--- src/rtl/lcd_pkg.sv ---
// rtl/lcd_pkg.sv - state encoding, init command table and row base addresses shared by the LCD message sequencer
package lcd_pkg;

    typedef enum logic [2:0] {
        ST_IDLE,
        ST_LOAD,
        ST_REQ,
        ST_WAIT_DONE,
        ST_SETTLE,
        ST_ADVANCE
    } seq_state_t;

    localparam int         INIT_STEPS = 4;
    localparam int         TITLE_LEN  = 16;
    localparam logic [7:0] SPACE_CHAR = 8'h20;

    // Function set 8-bit/2-line, display on, clear, entry mode increment.
    function automatic logic [7:0] init_cmd(input logic [1:0] idx);
        logic [7:0] cmd;
        case (idx)
            2'd0:    cmd = 8'h38;
            2'd1:    cmd = 8'h0C;
            2'd2:    cmd = 8'h01;
            default: cmd = 8'h06;
        endcase
        return cmd;
    endfunction

    // Set-DDRAM-address commands for the start of each physical row.
    function automatic logic [7:0] row_addr(input logic [1:0] row);
        logic [7:0] cmd;
        case (row)
            2'd0:    cmd = 8'h80;
            2'd1:    cmd = 8'hC0;
            2'd2:    cmd = 8'h94;
            default: cmd = 8'hD4;
        endcase
        return cmd;
    endfunction

endpackage

--- src/rtl/lcd_msg_sequencer_if.sv ---
// rtl/lcd_msg_sequencer_if.sv - host-side byte handshake between the sequencer and the LCD controller
interface lcd_msg_sequencer_if;
    logic [7:0] lcd_data;
    logic       lcd_rs;
    logic       lcd_start;
    logic       lcd_done;

    modport master (
        output lcd_data,
        output lcd_rs,
        output lcd_start,
        input  lcd_done
    );

    modport slave (
        input  lcd_data,
        input  lcd_rs,
        input  lcd_start,
        output lcd_done
    );
endinterface

--- src/rtl/lcd_msg_rom.sv ---
// rtl/lcd_msg_rom.sv - combinational message text: row 0 carries the message title, lower rows a row label
module lcd_msg_rom
    import lcd_pkg::*;
#(
    parameter int NUM_MSGS = 8,
    parameter int MSW      = 3,
    parameter int CW       = 5
) (
    input  logic [MSW-1:0] msg,
    input  logic [1:0]     row,
    input  logic [CW-1:0]  col,
    output logic [7:0]     ch
);

    localparam logic [8*TITLE_LEN-1:0] TITLES [16] = '{
        "MESSAGE 00 TITLE", "MESSAGE 01 TITLE", "MESSAGE 02 TITLE", "MESSAGE 03 TITLE",
        "MESSAGE 04 TITLE", "MESSAGE 05 TITLE", "MESSAGE 06 TITLE", "MESSAGE 07 TITLE",
        "MESSAGE 08 TITLE", "MESSAGE 09 TITLE", "MESSAGE 10 TITLE", "MESSAGE 11 TITLE",
        "MESSAGE 12 TITLE", "MESSAGE 13 TITLE", "MESSAGE 14 TITLE", "MESSAGE 15 TITLE"
    };

    logic [3:0]             idx;
    logic [8*TITLE_LEN-1:0] title;

    always_comb begin
        idx   = 4'(msg);
        // First character sits in the top byte, so shifting left walks along the string.
        title = TITLES[idx] << (8 * int'(col));
        ch    = SPACE_CHAR;
        if (int'(msg) < NUM_MSGS) begin
            if (row == 2'd0) begin
                if (int'(col) < TITLE_LEN) begin
                    ch = title[8*TITLE_LEN-1 -: 8];
                end
            end else begin
                case (int'(col))
                    0:       ch = 8'h52;
                    1:       ch = 8'h4F;
                    2:       ch = 8'h57;
                    4:       ch = 8'h30 + 8'(row);
                    default: ch = SPACE_CHAR;
                endcase
            end
        end
    end

endmodule

--- src/rtl/lcd_msg_sequencer.sv ---
// rtl/lcd_msg_sequencer.sv - walks init commands and message text out to the LCD controller one byte at a time
module lcd_msg_sequencer
    import lcd_pkg::*;
#(
    parameter int   NUM_MSGS   = 8,
    parameter int   ROWS       = 2,
    parameter int   COLS       = 16,
    parameter int   DLY_CYCLES = 262142,
    localparam int  MSW        = $clog2(NUM_MSGS)
) (
    input  logic                 clock,
    input  logic                 reset,
    input  logic [MSW-1:0]       msg_sel,
    input  logic                 refresh,
    output logic                 busy,
    output logic [MSW-1:0]       shown_msg,
    lcd_msg_sequencer_if.master  lcd
);

    localparam int SW = $clog2(INIT_STEPS + ROWS * (COLS + 1) + 1);
    localparam int CW = $clog2(COLS + 1);
    localparam int DW = (DLY_CYCLES > 1) ? $clog2(DLY_CYCLES) : 1;

    localparam logic [SW-1:0] FIRST_DRAW = SW'(INIT_STEPS);
    localparam logic [SW-1:0] LAST_STEP  = SW'(INIT_STEPS + ROWS * (COLS + 1) - 1);
    localparam logic [CW-1:0] LAST_COL   = CW'(COLS);
    localparam logic [DW-1:0] DLY_LAST   = DW'(DLY_CYCLES - 1);

    seq_state_t     state_q, state_d;
    logic [SW-1:0]  step_q, step_d;
    logic [1:0]     row_q, row_d;
    logic [CW-1:0]  col_q, col_d;
    logic [MSW-1:0] msg_q, msg_d;
    logic [MSW-1:0] shown_q, shown_d;
    logic           pend_q, pend_d;
    logic [DW-1:0]  dly_q, dly_d;
    logic [7:0]     data_q, data_d;
    logic           rs_q, rs_d;
    logic           start_q, start_d;

    logic [7:0]     rom_ch;
    logic [7:0]     load_byte;
    logic           load_rs;
    logic           drawing;
    logic           last_step;

    // col 0 of each row slot is the row address command, so text column is col-1.
    lcd_msg_rom #(
        .NUM_MSGS (NUM_MSGS),
        .MSW      (MSW),
        .CW       (CW)
    ) u_rom (
        .msg (msg_q),
        .row (row_q),
        .col (col_q - CW'(1)),
        .ch  (rom_ch)
    );

    assign lcd.lcd_data  = data_q;
    assign lcd.lcd_rs    = rs_q;
    assign lcd.lcd_start = start_q;
    assign busy          = !(state_q == ST_IDLE && !pend_q);
    assign shown_msg     = shown_q;
    assign drawing       = (step_q >= FIRST_DRAW);
    assign last_step     = (step_q == LAST_STEP);

    always_comb begin
        load_byte = 8'h00;
        load_rs   = 1'b0;
        if (!drawing) begin
            load_byte = init_cmd(step_q[1:0]);
        end else if (col_q == '0) begin
            load_byte = row_addr(row_q);
        end else begin
            load_byte = rom_ch;
            load_rs   = 1'b1;
        end
    end

    always_ff @(posedge clock) begin
        if (reset) begin
            state_q <= ST_LOAD;
            step_q  <= '0;
            row_q   <= '0;
            col_q   <= '0;
            msg_q   <= '0;
            shown_q <= '0;
            pend_q  <= 1'b0;
            dly_q   <= '0;
            data_q  <= 8'h00;
            rs_q    <= 1'b0;
            start_q <= 1'b0;
        end else begin
            state_q <= state_d;
            step_q  <= step_d;
            row_q   <= row_d;
            col_q   <= col_d;
            msg_q   <= msg_d;
            shown_q <= shown_d;
            pend_q  <= pend_d;
            dly_q   <= dly_d;
            data_q  <= data_d;
            rs_q    <= rs_d;
            start_q <= start_d;
        end
    end

    always_comb begin
        state_d = state_q;
        step_d  = step_q;
        row_d   = row_q;
        col_d   = col_q;
        msg_d   = msg_q;
        shown_d = shown_q;
        pend_d  = pend_q;
        dly_d   = dly_q;
        data_d  = data_q;
        rs_d    = rs_q;
        start_d = start_q;

        // A draw is never aborted; requests arriving mid-draw are remembered instead.
        if (state_q != ST_IDLE && (refresh || (drawing && msg_sel != msg_q))) begin
            pend_d = 1'b1;
        end

        case (state_q)
            ST_IDLE: begin
                if (pend_q || refresh || msg_sel != shown_q) begin
                    pend_d  = 1'b0;
                    msg_d   = msg_sel;
                    step_d  = FIRST_DRAW;
                    row_d   = '0;
                    col_d   = '0;
                    state_d = ST_LOAD;
                end
            end
            ST_LOAD: begin
                data_d  = load_byte;
                rs_d    = load_rs;
                start_d = 1'b1;
                state_d = ST_REQ;
            end
            ST_REQ: begin
                state_d = ST_WAIT_DONE;
            end
            ST_WAIT_DONE: begin
                if (lcd.lcd_done) begin
                    start_d = 1'b0;
                    dly_d   = '0;
                    state_d = ST_SETTLE;
                    if (last_step) begin
                        shown_d = msg_q;
                    end
                end
            end
            ST_SETTLE: begin
                if (dly_q == DLY_LAST) begin
                    state_d = ST_ADVANCE;
                end else begin
                    dly_d = dly_q + DW'(1);
                end
            end
            ST_ADVANCE: begin
                if (last_step) begin
                    state_d = ST_IDLE;
                end else begin
                    step_d  = step_q + SW'(1);
                    state_d = ST_LOAD;
                    if (step_q == FIRST_DRAW - SW'(1)) begin
                        msg_d = msg_sel;
                    end
                    if (drawing) begin
                        if (col_q == LAST_COL) begin
                            col_d = '0;
                            row_d = row_q + 2'd1;
                        end else begin
                            col_d = col_q + CW'(1);
                        end
                    end
                end
            end
            default: begin
                state_d = ST_IDLE;
            end
        endcase
    end

endmodule

--- src/flat_wrapper.sv ---
// flat-port wrapper written by rule: the top's interface ports become plain ports
module lcd_msg_sequencer_flat import lcd_pkg::*;
#(
    parameter int   NUM_MSGS   = 8,
    parameter int   ROWS       = 2,
    parameter int   COLS       = 16,
    parameter int   DLY_CYCLES = 262142,
    localparam int  MSW        = $clog2(NUM_MSGS)
)
  (clock, reset, msg_sel, refresh, busy, shown_msg, lcd_lcd_data, lcd_lcd_rs, lcd_lcd_start, lcd_lcd_done);
  lcd_msg_sequencer_if lcd_i ();
  input  logic clock;
  input  logic reset;
  input  logic [MSW-1:0] msg_sel;
  input  logic refresh;
  output logic busy;
  output logic [MSW-1:0] shown_msg;
  output wire logic [$bits(lcd_i.lcd_data)-1:0] lcd_lcd_data;
  output wire logic [$bits(lcd_i.lcd_rs)-1:0] lcd_lcd_rs;
  output wire logic [$bits(lcd_i.lcd_start)-1:0] lcd_lcd_start;
  input wire logic [$bits(lcd_i.lcd_done)-1:0] lcd_lcd_done;
  assign lcd_lcd_data = lcd_i.lcd_data;
  assign lcd_lcd_rs = lcd_i.lcd_rs;
  assign lcd_lcd_start = lcd_i.lcd_start;
  assign lcd_i.lcd_done = lcd_lcd_done;
  lcd_msg_sequencer #(.NUM_MSGS(NUM_MSGS), .ROWS(ROWS), .COLS(COLS), .DLY_CYCLES(DLY_CYCLES)) u_core (.clock(clock), .reset(reset), .msg_sel(msg_sel), .refresh(refresh), .busy(busy), .shown_msg(shown_msg), .lcd(lcd_i));
endmodule
--- config.mk ---
export PLATFORM = ihp-sg13g2
export DESIGN_NAME = lcd_msg_sequencer_flat
export DESIGN_NICKNAME = d
export VERILOG_FILES = /design/src/rtl/lcd_pkg.sv /design/src/rtl/lcd_msg_sequencer_if.sv /design/src/rtl/lcd_msg_rom.sv /design/src/rtl/lcd_msg_sequencer.sv /design/src/flat_wrapper.sv
export SDC_FILE = /design/constraint.sdc
export NUM_CORES = 1
export LEC_CHECK = 0
export BUFFER_PORTS_ARGS = -buffer_cell sg13g2_buf_4
export CAP_MARGIN = 10
export CORE_ASPECT_RATIO = 0.7
export CORE_MARGIN = 24
export CORE_UTILIZATION = 60
export CTS_CLUSTER_SIZE = 7
export DETAILED_ROUTE_END_ITERATION = 16
export PLACE_DENSITY_LB_ADDON = 0.15
export SYNTH_ARGS = -nofsm -noshare
export SYNTH_HDL_FRONTEND = slang
export SYNTH_SLANG_ARGS = --single-unit
--- constraint.sdc ---
create_clock -name clock -period 1.5 [get_ports clock]
set_clock_uncertainty 0.15 [all_clocks]
set_input_delay 0.225 -clock clock [delete_from_list [all_inputs] [get_ports clock]]
set_output_delay 0.225 -clock clock [all_outputs]
set_load 0.005 [all_outputs]
==> impl_metrics.py, run 1 <==
metrics = {
    "status": {
        "outcome": "finished clean",
    },
    "cts": {
        "clkSinkCount": 51,
        "cts_tree": "done",
        "clk_transition_reported_paths_ns": 0.06,
        "numCtsBuffers": 9,
        "insertion_delay_ns": 0.24,
        "postCtsSetupRepairBufs": 0,
        "cts_max_level": 3,
        "clockRootBuffer": "sg13g2_buf_4",
        "clockBufferDepth": 2,
    },
    "pwr": {
        "clock_power_share": 0.192,
        "pnr_total_power_mw": 2.80,
        "switching_share": 0.185,
        "power.static_leakage_nw": 162,
        "seq_pwr_share": 0.695,
        "combPwrFrac": 0.114,
        "vdd_ir_drop_max_mv": 5.95,
        "power_per_cell_area_nw_per_um2": 428,
        "total_switching_power_mw": 0.518,
        "cell_internal_pwr_mw": 2.28,
    },
    "sta": {
        "slew_viol_final": 0,
        "final.period_utilization": 0.936,
        "final-hold-violation-count": 0,
        "achievable-frequency_mhz": 712,
        "max_slew_margin": 0.880,
        "rsz0062_at_grt": "true",
        "timing.final.ws_setup_ns": 0.0959,
        "setup_viol": 0,
        "final.min_clock_period_ns": 1.40,
        "tightestPinTransition_ns": 0.302,
        "pins_over_their_fanout_limit": 0,
    },
    "setup_path": {
        "setup.worst_path.start": "u_core.dly_q[12]",
        "timing.reg2reg.worst_path_depth": 5,
        "worst_ep_required_time_ns": 1.48,
        "count_of_buffering_cells_on_the_critical_path_with_inverters_included": 0,
        "endpoint_kind": "register",
        "count_of_cell_instances_traversed_by_the_critical_path": 5,
        "reg2reg_from": "u_core.dly_q[12]",
        "critPathArrivalTime_ns": 1.39,
        "cp_slowest_stage_delay_ns": 0.27,
        "critical-path-top-delay-family": "simple AND/OR/NAND/NOR gates",
        "startpoint_type": "register",
        "timing.setup.critical_path_class": "reg2reg",
        "critical-path-slowest-cell": "sg13g2_nor4_2",
        "path_cells": "nand4_1 > nor4_2 > a21oi_2 > nand3_1 > mux2_1",
        "path_max_fanout": 5,
    },
    "routing": {
        "routed_wl_um": 10300,
        "route.detailed.vias_per_inst": 6.00,
        "drtIter0Drc": 121,
        "route.metal4.wl_um": 391,
        "dr_total_vias": 2846,
        "drcViolationCount": 0,
        "routed-wl-metal3_um": 5200,
        "drt.antenna.violating_nets": 0,
        "drtPass1Iterations": 4,
        "wire_per_inst_um": 21.7,
        "routedLengthmetal2_um": 4670,
    },
    "layout": {
        "most-common-layout-cells": "sg13g2_dfrbpq_1 (51), sg13g2_tiehi (51), sg13g2_nor2_1 (45), sg13g2_buf_1 (42), sg13g2_buf_4 (29)",
        "drive_gt1_frac": 0.0865,
        "nNetsFinal": 478,
        "final_core_util": 0.755,
        "layout-area-overhead-vs-synth_pct": 17.6,
        "seq_area_um2": 2500,
        "diodes": 0,
        "num-fill-cells": 398,
        "multi_input_comb_area_um2": 2810,
    },
    "floorplan": {
        "placement_rows": 20,
        "initial_utilization": 0.642,
        "die_area_um2": 21000,
        "floorplan.io_pins": 21,
        "well_tap_count": 0,
        "fp.dieH_um": 129,
        "core_region_area_um2": 8670,
        "die_width_um": 163,
    },
    "place": {
        "gpl.final_weighted_congestion": 0.500,
        "port-buffer-count": 20,
        "detailed_place_hpwl_um": 8210,
        "pre_cts_slack_ns": 0.0392,
    },
    "synthesis": {
        "synth.yosys.seq_area_share": 0.449,
        "synth.yosys.warnings": 1,
        "synth.ff_latch_count": 51,
        "avgSynthCellArea_um2": 15.3,
        "syn_inst": 364,
        "yosysUniqueCellTypes": 35,
        "mappedNetlistArea_um2": 5570,
    },
    "global_routing": {
        "wire_length_of_the_first_global_routing_pass_um": 17100,
        "grt_overflow_total": 0,
        "initial_antenna_violation_count": 0,
        "grt_max_degree": 9,
        "grt_usage": 0.0708,
        "vias_in_the_first_global_route": 2969,
    },
    "worst_hold_path": {
        "hold_path_class": "in2reg",
        "hold_path_startpoint": "msg_sel[1]",
        "hold_path_depth": 3,
    },
    "run": {
        "max_cap_viol_count": 0,
    },
}
## area by class of cell
cell class                      count  share of cell area
Multi-Input combinational cell    278               0.429
Sequential cell                    51               0.381
Timing Repair Buffer               65              0.0961
Tie cell                           51              0.0565
Clock buffer                        9              0.0199
Inverter                           15              0.0125
Clock inverter                      5             0.00416
## power groups by stage
stage | Clock [mW] | Combinational, mW | Sequential (mW)
3_3_place_gp | 0 | 0.307 | 1.97
4_1_cts | 0.550 | 0.313 | 1.95
5_1_grt | 0.604 | 0.353 | 1.95
2_1_floorplan | 0 | 0.199 | 1.96
6_report | 0.537 | 0.318 | 1.95
3_5_place_dp | 0 | 0.310 | 1.97
## synth_stat cells (all sizes together)
library cell	instances	area [um2]
dfrbpq	51	2500
nor2	46	337
a21oi	30	283
nand2	28	207
nand3	20	181
buf	19	180
o21ai	18	163
nand4	17	185
nor2b	16	145
inv	15	81.6
xnor2	15	218
nor3	13	118
nor4	12	163
xor2	10	145
mux2	9	163
and2	8	72.6
nand2b	8	78.0
a221oi	6	87.1
or2	6	54.4
a22oi	5	54.2
nand3b	3	38.1
and3	2	25.4
or3	2	25.4
or4	2	29.0
a21o	1	12.7
and4	1	14.5
tiehi	1	7.26
## metal layers
layer | GRT usage | part of all wire | vias up
Metal1 | - | - | 1477
Metal2 | 0.159 | 0.45 | 1287
Metal3 | 0.126 | 0.51 | 80
Metal4 | 0.00156 | 0.038 | 2
Metal5 | 0 | 0.00088 | -
## final timing paths
path / endpoint / slack [ns]
worst max-delay path: u_core.dly_q[9] / 0.1
worst min-delay path: u_core.msg_q[1] / 0.12
worst max register to register: u_core.dly_q[9] / 0.1
worst min register to register: u_core.lcd.lcd_data[2] / 0.16
## per-stage QoR
step	cells	setup TNS, ns	hold WS, ns	instance area [um2]
after global placement	459	0	0.139	6360
after floorplan	414	0	0.128	5930
after detailed placement	459	0	0.146	6360
after global routing	474	-0.00562	0.0928	6550
final	474	0	0.115	6550
after CTS	474	0	0.104	6540
## sequential cells by signal, summed over array words and instances (netlist names)
signal,flops
u_core.msg_q,3
u_core.lcd.lcd_data,8
u_core.col_q,5
u_core.lcd.lcd_rs,1
u_core.pend_q,1
u_core.lcd.lcd_start,1
u_core.step_q,6
u_core.shown_msg,3
u_core.row_q,2
u_core.state_q,3
u_core.dly_q,18
## cell families after synthesis
| family | count (synthesis) | share of synthesized area |
|---|---|---|
| DFF | 51 | 0.449 |
| buffers and inverters | 34 | 0.0469 |
| muxes | 9 | 0.0293 |
| other | 1 | 0.00130 |
| xor gates and xnor gates | 25 | 0.0652 |
| AOI/OAI and AO/OA | 60 | 0.108 |
| and+or+nand+nor | 184 | 0.301 |
## repair_timing
| action | CTS | global route |
|---|---|---|
| endpoints found under the setup margin | 0 | 4 |
| hold buffers | 1 | 0 |
| resized for setup | 0 | 3 |
| hold endpoints to repair | 1 | 0 |
## worst reg2reg max path, stage delays in order, from the launching register on
cell             delay, ns
sg13g2_dfrbpq_1       0.22
sg13g2_nand4_1        0.20
sg13g2_nor4_2         0.27
sg13g2_a21oi_2        0.19
sg13g2_nand3_1        0.11
sg13g2_mux2_1         0.17
(Power assumes the default switching activity.)
==> run 2, diff against run 1 <==
--- a/config.mk
+++ b/config.mk
@@ -15,4 +15,5 @@
 export PLACE_DENSITY_LB_ADDON = 0.15
 export SYNTH_ARGS = -nofsm -noshare
 export SYNTH_HDL_FRONTEND = slang
+export SYNTH_HIERARCHICAL = 1
 export SYNTH_SLANG_ARGS = --single-unit
==> impl_metrics.py, run 2 <==
metrics = {
    "synthesis": {
        "ys_top_cells_by_area": "sg13g2_dfrbpq_1 (43%), sg13g2_nor2_1 (5.4%), sg13g2_a21oi_1 (4.7%)",
        "synth_commonest_cells": "sg13g2_dfrbpq_1 (51), sg13g2_nor2_1 (43), sg13g2_a21oi_1 (30)",
        "synth.yosys.warnings": 5,
        "synth_top_cell_by_area": "sg13g2_dfrbpq_1",
        "avgSynthCellArea_um2": 15.1,
        "synth.ff_latch_count": 51,
        "yosys.cell_count.top_type": "sg13g2_dfrbpq_1",
        "mappedNetlistArea_um2": 5820,
        "ys.flop_type": "sg13g2_dfrbpq_1",
        "synth.yosys.seq_area_share": 0.429,
        "synth_top_cell_area_share": 0.429,
        "yosysUniqueCellTypes": 38,
        "syn_inst": 386,
    },
    "pwr": {
        "total_switching_power_mw": 0.510,
        "power_per_cell_area_nw_per_um2": 396,
        "clock_power_share": 0.203,
        "seq_pwr_share": 0.694,
        "power.static_leakage_nw": 178,
        "cell_internal_pwr_mw": 2.27,
        "combPwrFrac": 0.103,
        "vdd_ir_drop_max_mv": 6.61,
        "pnr_total_power_mw": 2.78,
        "switching_share": 0.184,
    },
    "routing": {
        "routed-wl-metal3_um": 5330,
        "drt.antenna.violating_nets": 0,
        "routed.top_layer": "Metal5",
        "route.detailed.vias_per_inst": 5.69,
        "route.metal4.wl_um": 263,
        "routed_wl_um": 10900,
        "drcViolationCount": 0,
        "wire_per_inst_um": 20.8,
        "dr_total_vias": 2983,
        "routedLengthmetal2_um": 5290,
        "drtPass1Iterations": 4,
        "drtIter0Drc": 212,
    },
    "layout": {
        "most-common-layout-cells": "sg13g2_buf_1 (61), sg13g2_tiehi (51), sg13g2_dfrbpq_1 (48), sg13g2_nor2_1 (42), sg13g2_buf_4 (33)",
        "final_common_cell": "sg13g2_buf_1",
        "diodes": 0,
        "drive_gt1_frac": 0.120,
        "largest_register_ffs": 18,
        "num-fill-cells": 429,
        "design_area_um2": 7020,
        "final-instance-count-excl-fill": 524,
        "seq_area_um2": 2500,
        "multi_input_comb_area_um2": 3010,
        "final_core_util": 0.752,
        "layout-area-overhead-vs-synth_pct": 20.6,
        "nNetsFinal": 526,
        "largest_register": "u_core/dly_q",
    },
    "sta": {
        "finalSetupTns_ns": -0.316,
        "final.min_clock_period_ns": 1.59,
        "tightestPinTransition_ns": 0.326,
        "timing.final.ws_setup_ns": -0.0850,
        "rsz0062_at_grt": "true",
        "pins_over_their_fanout_limit": 0,
        "max_slew_margin": 0.870,
        "achievable-frequency_mhz": 631,
        "worst_hold_slack_ns": 0.0243,
        "final.period_utilization": 1.06,
        "setup_viol": 5,
        "final-hold-violation-count": 0,
        "slew_viol_final": 0,
    },
    "global_routing": {
        "grt_usage": 0.0683,
        "vias_in_the_first_global_route": 2981,
        "grt_overflow_total": 0,
        "grt_max_degree": 9,
        "wire_length_of_the_first_global_routing_pass_um": 17700,
        "initial_antenna_violation_count": 0,
    },
    "floorplan": {
        "die_area_um2": 21600,
        "initial_utilization": 0.624,
        "core_region_area_um2": 9340,
        "floorplan.io_pins": 21,
        "fp.dieH_um": 130,
        "placement_rows": 21,
        "well_tap_count": 0,
        "die_width_um": 166,
    },
    "place": {
        "pre_cts_slack_ns": -0.0332,
        "gpl.final_weighted_congestion": 0.493,
        "placedCellCount": 480,
        "detailed_place_hpwl_um": 8150,
        "dpl-instance-area_um2": 6580,
        "port-buffer-count": 20,
    },
    "cts": {
        "insertion_delay_ns": 0.24,
        "clk_transition_reported_paths_ns": 0.06,
        "clockRootBuffer": "sg13g2_buf_4",
        "cts_tree": "done",
        "cts_max_level": 3,
        "clkSinkCount": 51,
        "numCtsBuffers": 9,
        "clockBufferDepth": 2,
    },
    "worst_hold_path": {
        "hold_path_class": "in2reg",
    },
    "status": {
        "violations": "negative setup slack",
        "outcome": "finished, violations left",
    },
    "setup_path": {
        "worst_ep_required_time_ns": 1.47,
        "cp_slowest_stage_delay_ns": 0.21,
        "critPathArrivalTime_ns": 1.56,
        "path_max_fanout": 4,
        "critical-path-slowest-cell": "sg13g2_dfrbpq_2",
        "path_cells": "nor3_2 > xor2_1 > nand2b_2 > nand4_1 > a221oi_1 > inv_1 > and2_1 > a221oi_1 > nor3_1",
        "startpoint_type": "register",
        "endpoint_kind": "register",
        "critical-path-top-delay-family": "simple AND/OR/NAND/NOR gates",
        "timing.setup.critical_path_class": "reg2reg",
        "count_of_buffering_cells_on_the_critical_path_with_inverters_included": 1,
        "crit_path_frequent_cell": "sg13g2_a221oi_1",
    },
    "run": {
        "max_cap_viol_count": 0,
    },
}
==> run 2: changes by cell type after synthesis, sizes merged, moves of 6 or more <==
cell and delta:
nand2b +13, or3 +6, and2 +8, nor2b -12
o21ai +7
==> run 2: power groups by stage <==
stage | clock, mW | sequential (mW) | combinational [mW]
4_1_cts | 0.577 | 1.92 | 0.273
6_report | 0.564 | 1.93 | 0.287
3_3_place_gp | 0 | 1.95 | 0.266
3_5_place_dp | 0 | 1.95 | 0.271
2_1_floorplan | 0 | 1.94 | 0.173
5_1_grt | 0.629 | 1.93 | 0.321
==> run 2: cells by family after synthesis <==
group           synth area share
xor+xnor                  0.0574
other cells              0.00249
mux                       0.0218
simple gates               0.306
compound gates             0.125
buf+inv                   0.0574
flops                      0.429
==> run 2: cell type report <==
| type | instances | share of cell area |
|---|---|---|
| clock inverter | 5 | 0.00388 |
| tie | 52 | 0.0538 |
| sequential | 51 | 0.357 |
| clock buffer | 11 | 0.0207 |
| multi-input combinational | 296 | 0.429 |
| inverter | 16 | 0.0124 |
| timing repair buffer | 93 | 0.124 |
==> run 2: worst paths after layout <==
check | depth (start not counted) | start | slack (ns) | end
max reg2reg | 9 | u_core/col_q[2] | -0.09 | u_core/lcd.lcd_data[5]
min reg2reg | 2 | u_core/lcd.lcd_rs | 0.16 | u_core/lcd.lcd_rs
max | 9 | u_core/col_q[2] | -0.09 | u_core/lcd.lcd_data[5]
min | 3 | msg_sel[2] | 0.02 | u_core/msg_q[2]
==> run 2: tightest hold or removal path, stage by stage <==
cell             delay (ns)
sg13g2_buf_4           0.06
sg13g2_nand2b_1        0.04
sg13g2_a21oi_1         0.05
==> run 2: metal layers <==
metal   vias up  track usage
Metal3       56        0.123
Metal1     1602            -
Metal5        -            0
Metal4        3     0.000612
Metal2     1322        0.152
==> run 2: timing repair <==
| item | CTS | global route |
|---|---|---|
| pin swaps | 7 | 19 |
| endpoints found under the setup margin | 5 | 21 |
| hold buffers | 0 | 0 |
| setup buffers | 8 | 20 |
| resized for setup | 5 | 3 |
==> run 3, diff against run 2 <==
--- a/config.mk
+++ b/config.mk
@@ -9,7 +9,7 @@
 export CAP_MARGIN = 10
 export CORE_ASPECT_RATIO = 0.7
 export CORE_MARGIN = 24
-export CORE_UTILIZATION = 60
+export CORE_UTILIZATION = 61
 export CTS_CLUSTER_SIZE = 7
 export DETAILED_ROUTE_END_ITERATION = 16
 export PLACE_DENSITY_LB_ADDON = 0.15
==> impl_metrics.py, run 3 (synthesized netlist as in run 2, its figures left out) <==
metrics = {
    "sta": {
        "slew_viol_final": 0,
        "max_slew_margin": 0.905,
        "achievable-frequency_mhz": 617,
        "setup_viol": 6,
        "tightestPinTransition_ns": 0.238,
        "pins_over_their_fanout_limit": 0,
        "finalSetupTns_ns": -0.488,
        "final.period_utilization": 1.08,
        "final.min_clock_period_ns": 1.62,
        "final-hold-violation-count": 0,
        "timing.final.ws_setup_ns": -0.120,
        "rsz0062_at_grt": "true",
    },
    "cts": {
        "clockBufferDepth": 2,
        "clk_transition_reported_paths_ns": 0.06,
        "clkSinkCount": 51,
        "cts_max_level": 3,
        "clockRootBuffer": "sg13g2_buf_4",
        "cts_tree": "done",
        "insertion_delay_ns": 0.25,
        "numCtsBuffers": 9,
    },
    "setup_path": {
        "critical-path-top-delay-family": "simple AND/OR/NAND/NOR gates",
        "endpoint_kind": "register",
        "reg2reg_from": "u_core/col_q[0]",
        "critical-path-slowest-cell": "sg13g2_xor2_1",
        "ff2ff_setup_slack_ns": -0.12,
        "timing.reg2reg.worst_path_depth": 10,
        "count_of_buffering_cells_on_the_critical_path_with_inverters_included": 3,
        "path_max_fanout": 4,
        "crit_path_frequent_cell": "sg13g2_buf_1",
        "path_cells": "buf_1 > nor4_2 > xor2_1 > buf_1 > buf_1 > nand2b_1 > o21ai_1 > and2_1 > a221oi_1 > nor3_1",
        "timing.setup.critical_path_class": "reg2reg",
        "startpoint_type": "register",
        "r2r-end": "u_core/lcd.lcd_data[0]",
        "critPathArrivalTime_ns": 1.58,
        "worst_ep_required_time_ns": 1.46,
        "cp_slowest_stage_delay_ns": 0.21,
    },
    "worst_hold_path": {
        "hold_path_class": "in2reg",
        "hold_path_startpoint": "msg_sel[0]",
        "min_delay_worst_endpoint": "u_core/msg_q[0]",
        "hold_path_depth": 3,
    },
    "run": {
        "max_cap_viol_count": 0,
    },
    "layout": {
        "most-common-layout-cells": "sg13g2_buf_1 (55), sg13g2_tiehi (51), sg13g2_dfrbpq_1 (48), sg13g2_nor2_1 (43), sg13g2_buf_4 (34)",
        "nNetsFinal": 522,
        "final_common_cell": "sg13g2_buf_1",
        "diodes": 0,
        "largest_register": "u_core/dly_q",
        "layout-area-overhead-vs-synth_pct": 20.9,
        "design_area_um2": 7040,
        "largest_register_ffs": 18,
        "drive_gt1_frac": 0.129,
    },
    "global_routing": {
        "vias_in_the_first_global_route": 3040,
        "wire_length_of_the_first_global_routing_pass_um": 18400,
        "grt_overflow_total": 0,
        "grt_max_degree": 9,
        "grt_usage": 0.0730,
        "initial_antenna_violation_count": 0,
    },
    "floorplan": {
        "initial_utilization": 0.660,
        "die_width_um": 165,
        "well_tap_count": 0,
        "die_area_um2": 21400,
        "fp.dieH_um": 130,
        "floorplan.io_pins": 21,
        "core_region_area_um2": 8820,
        "placement_rows": 20,
    },
    "pwr": {
        "power_per_cell_area_nw_per_um2": 393,
        "clock_power_share": 0.199,
        "seq_pwr_share": 0.696,
        "vdd_ir_drop_max_mv": 5.23,
        "power.static_leakage_nw": 154,
        "combPwrFrac": 0.105,
        "switching_share": 0.188,
        "cell_internal_pwr_mw": 2.25,
        "pnr_total_power_mw": 2.77,
        "total_switching_power_mw": 0.520,
    },
    "place": {
        "gpl.final_weighted_congestion": 0.477,
        "port-buffer-count": 20,
        "detailed_place_hpwl_um": 8700,
        "dpl-instance-area_um2": 6580,
    },
    "routing": {
        "drt.antenna.violating_nets": 0,
        "drcViolationCount": 0,
        "dr_total_vias": 3189,
        "wire_per_inst_um": 23.3,
        "drtIter0Drc": 240,
        "drtPass1Iterations": 4,
        "route.detailed.vias_per_inst": 6.16,
        "routed_wl_um": 12100,
    },
    "status": {
        "violations": "negative setup slack",
        "outcome": "finished, violations left",
    },
}
-- run 3: cell type report --
| type | instances | area (um2) |
|---|---|---|
| Clock inverter | 5 | 27.2 |
| Timing Repair Buffer | 89 | 865 |
| Multi-Input combinational cell | 296 | 3050 |
| Clock buffer | 9 | 131 |
| Sequential cell | 51 | 2500 |
| Inverter | 16 | 87.1 |
| Tie cell | 52 | 377 |
| Fill cell | 349 | 1780 |
-- run 3: metrics by stage --
step                      hold WS [ns]  utilization  cells  worst slack (ns)
after floorplan                  0.131            -    436            0.0162
after global placement           0.138        0.747    478           -0.0282
after detailed placement         0.142        0.747    478           -0.0702
after CTS                       0.0134        0.773    500           -0.0527
after global routing           0.00291        0.798    518            -0.258
final                           0.0144        0.798    518            -0.120
-- run 3: what timing repair did --
| action | 4_1_cts | 5_1_grt |
|---|---|---|
| endpoints found under the setup margin | 5 | 22 |
| hold buffers | 1 | 0 |
| setup buffers | 7 | 18 |
| resized for setup | 2 | 10 |
| pin swaps | 9 | 15 |
| endpoints found under the hold margin | 4 | 0 |
| gates cloned | 0 | 0 |
-- run 3: worst max-delay path by stage --
stage | start | endpoint | slack [ns] | cells after the start
global route | u_core/col_q[0] | u_core/lcd.lcd_data[0] | -0.26 | 10
detailed placement | u_core/col_q[0] | u_core/lcd.lcd_data[2] | -0.07 | 9
floorplan | u_core/col_q[0] | u_core/lcd.lcd_data[5] | 0.02 | 10
CTS | u_core/col_q[1] | u_core/lcd.lcd_data[2] | -0.05 | 9
finish | u_core/col_q[0] | u_core/lcd.lcd_data[0] | -0.12 | 10
global placement | u_core/col_q[0] | u_core/lcd.lcd_data[2] | -0.03 | 9
-- run 3: power groups by stage --
stage	Clock (mW)	Combinational [mW]	Sequential [mW]
2_1_floorplan	0	0.173	1.94
3_3_place_gp	0	0.264	1.95
3_5_place_dp	0	0.269	1.95
4_1_cts	0.557	0.273	1.93
5_1_grt	0.607	0.319	1.93
6_report	0.550	0.291	1.93
-- run 3: routing by layer --
| metal | up-vias | global-route usage | wire length, um |
|---|---|---|---|
| Metal1 | 1592 | - | - |
| Metal2 | 1424 | 0.166 | 5650 |
| Metal3 | 166 | 0.128 | 5580 |
| Metal4 | 7 | 0.00122 | 787 |
| Metal5 | - | 0 | 71 |
-- run 3: worst register-to-register path: cells and delay by family, from the launching register on --
family / cells / stage delay (ns)
compound gates: 2 / 0.17
simple gates: 4 / 0.47
buf+inv: 3 / 0.29
xor+xnor: 1 / 0.21
flops: 1 / 0.20
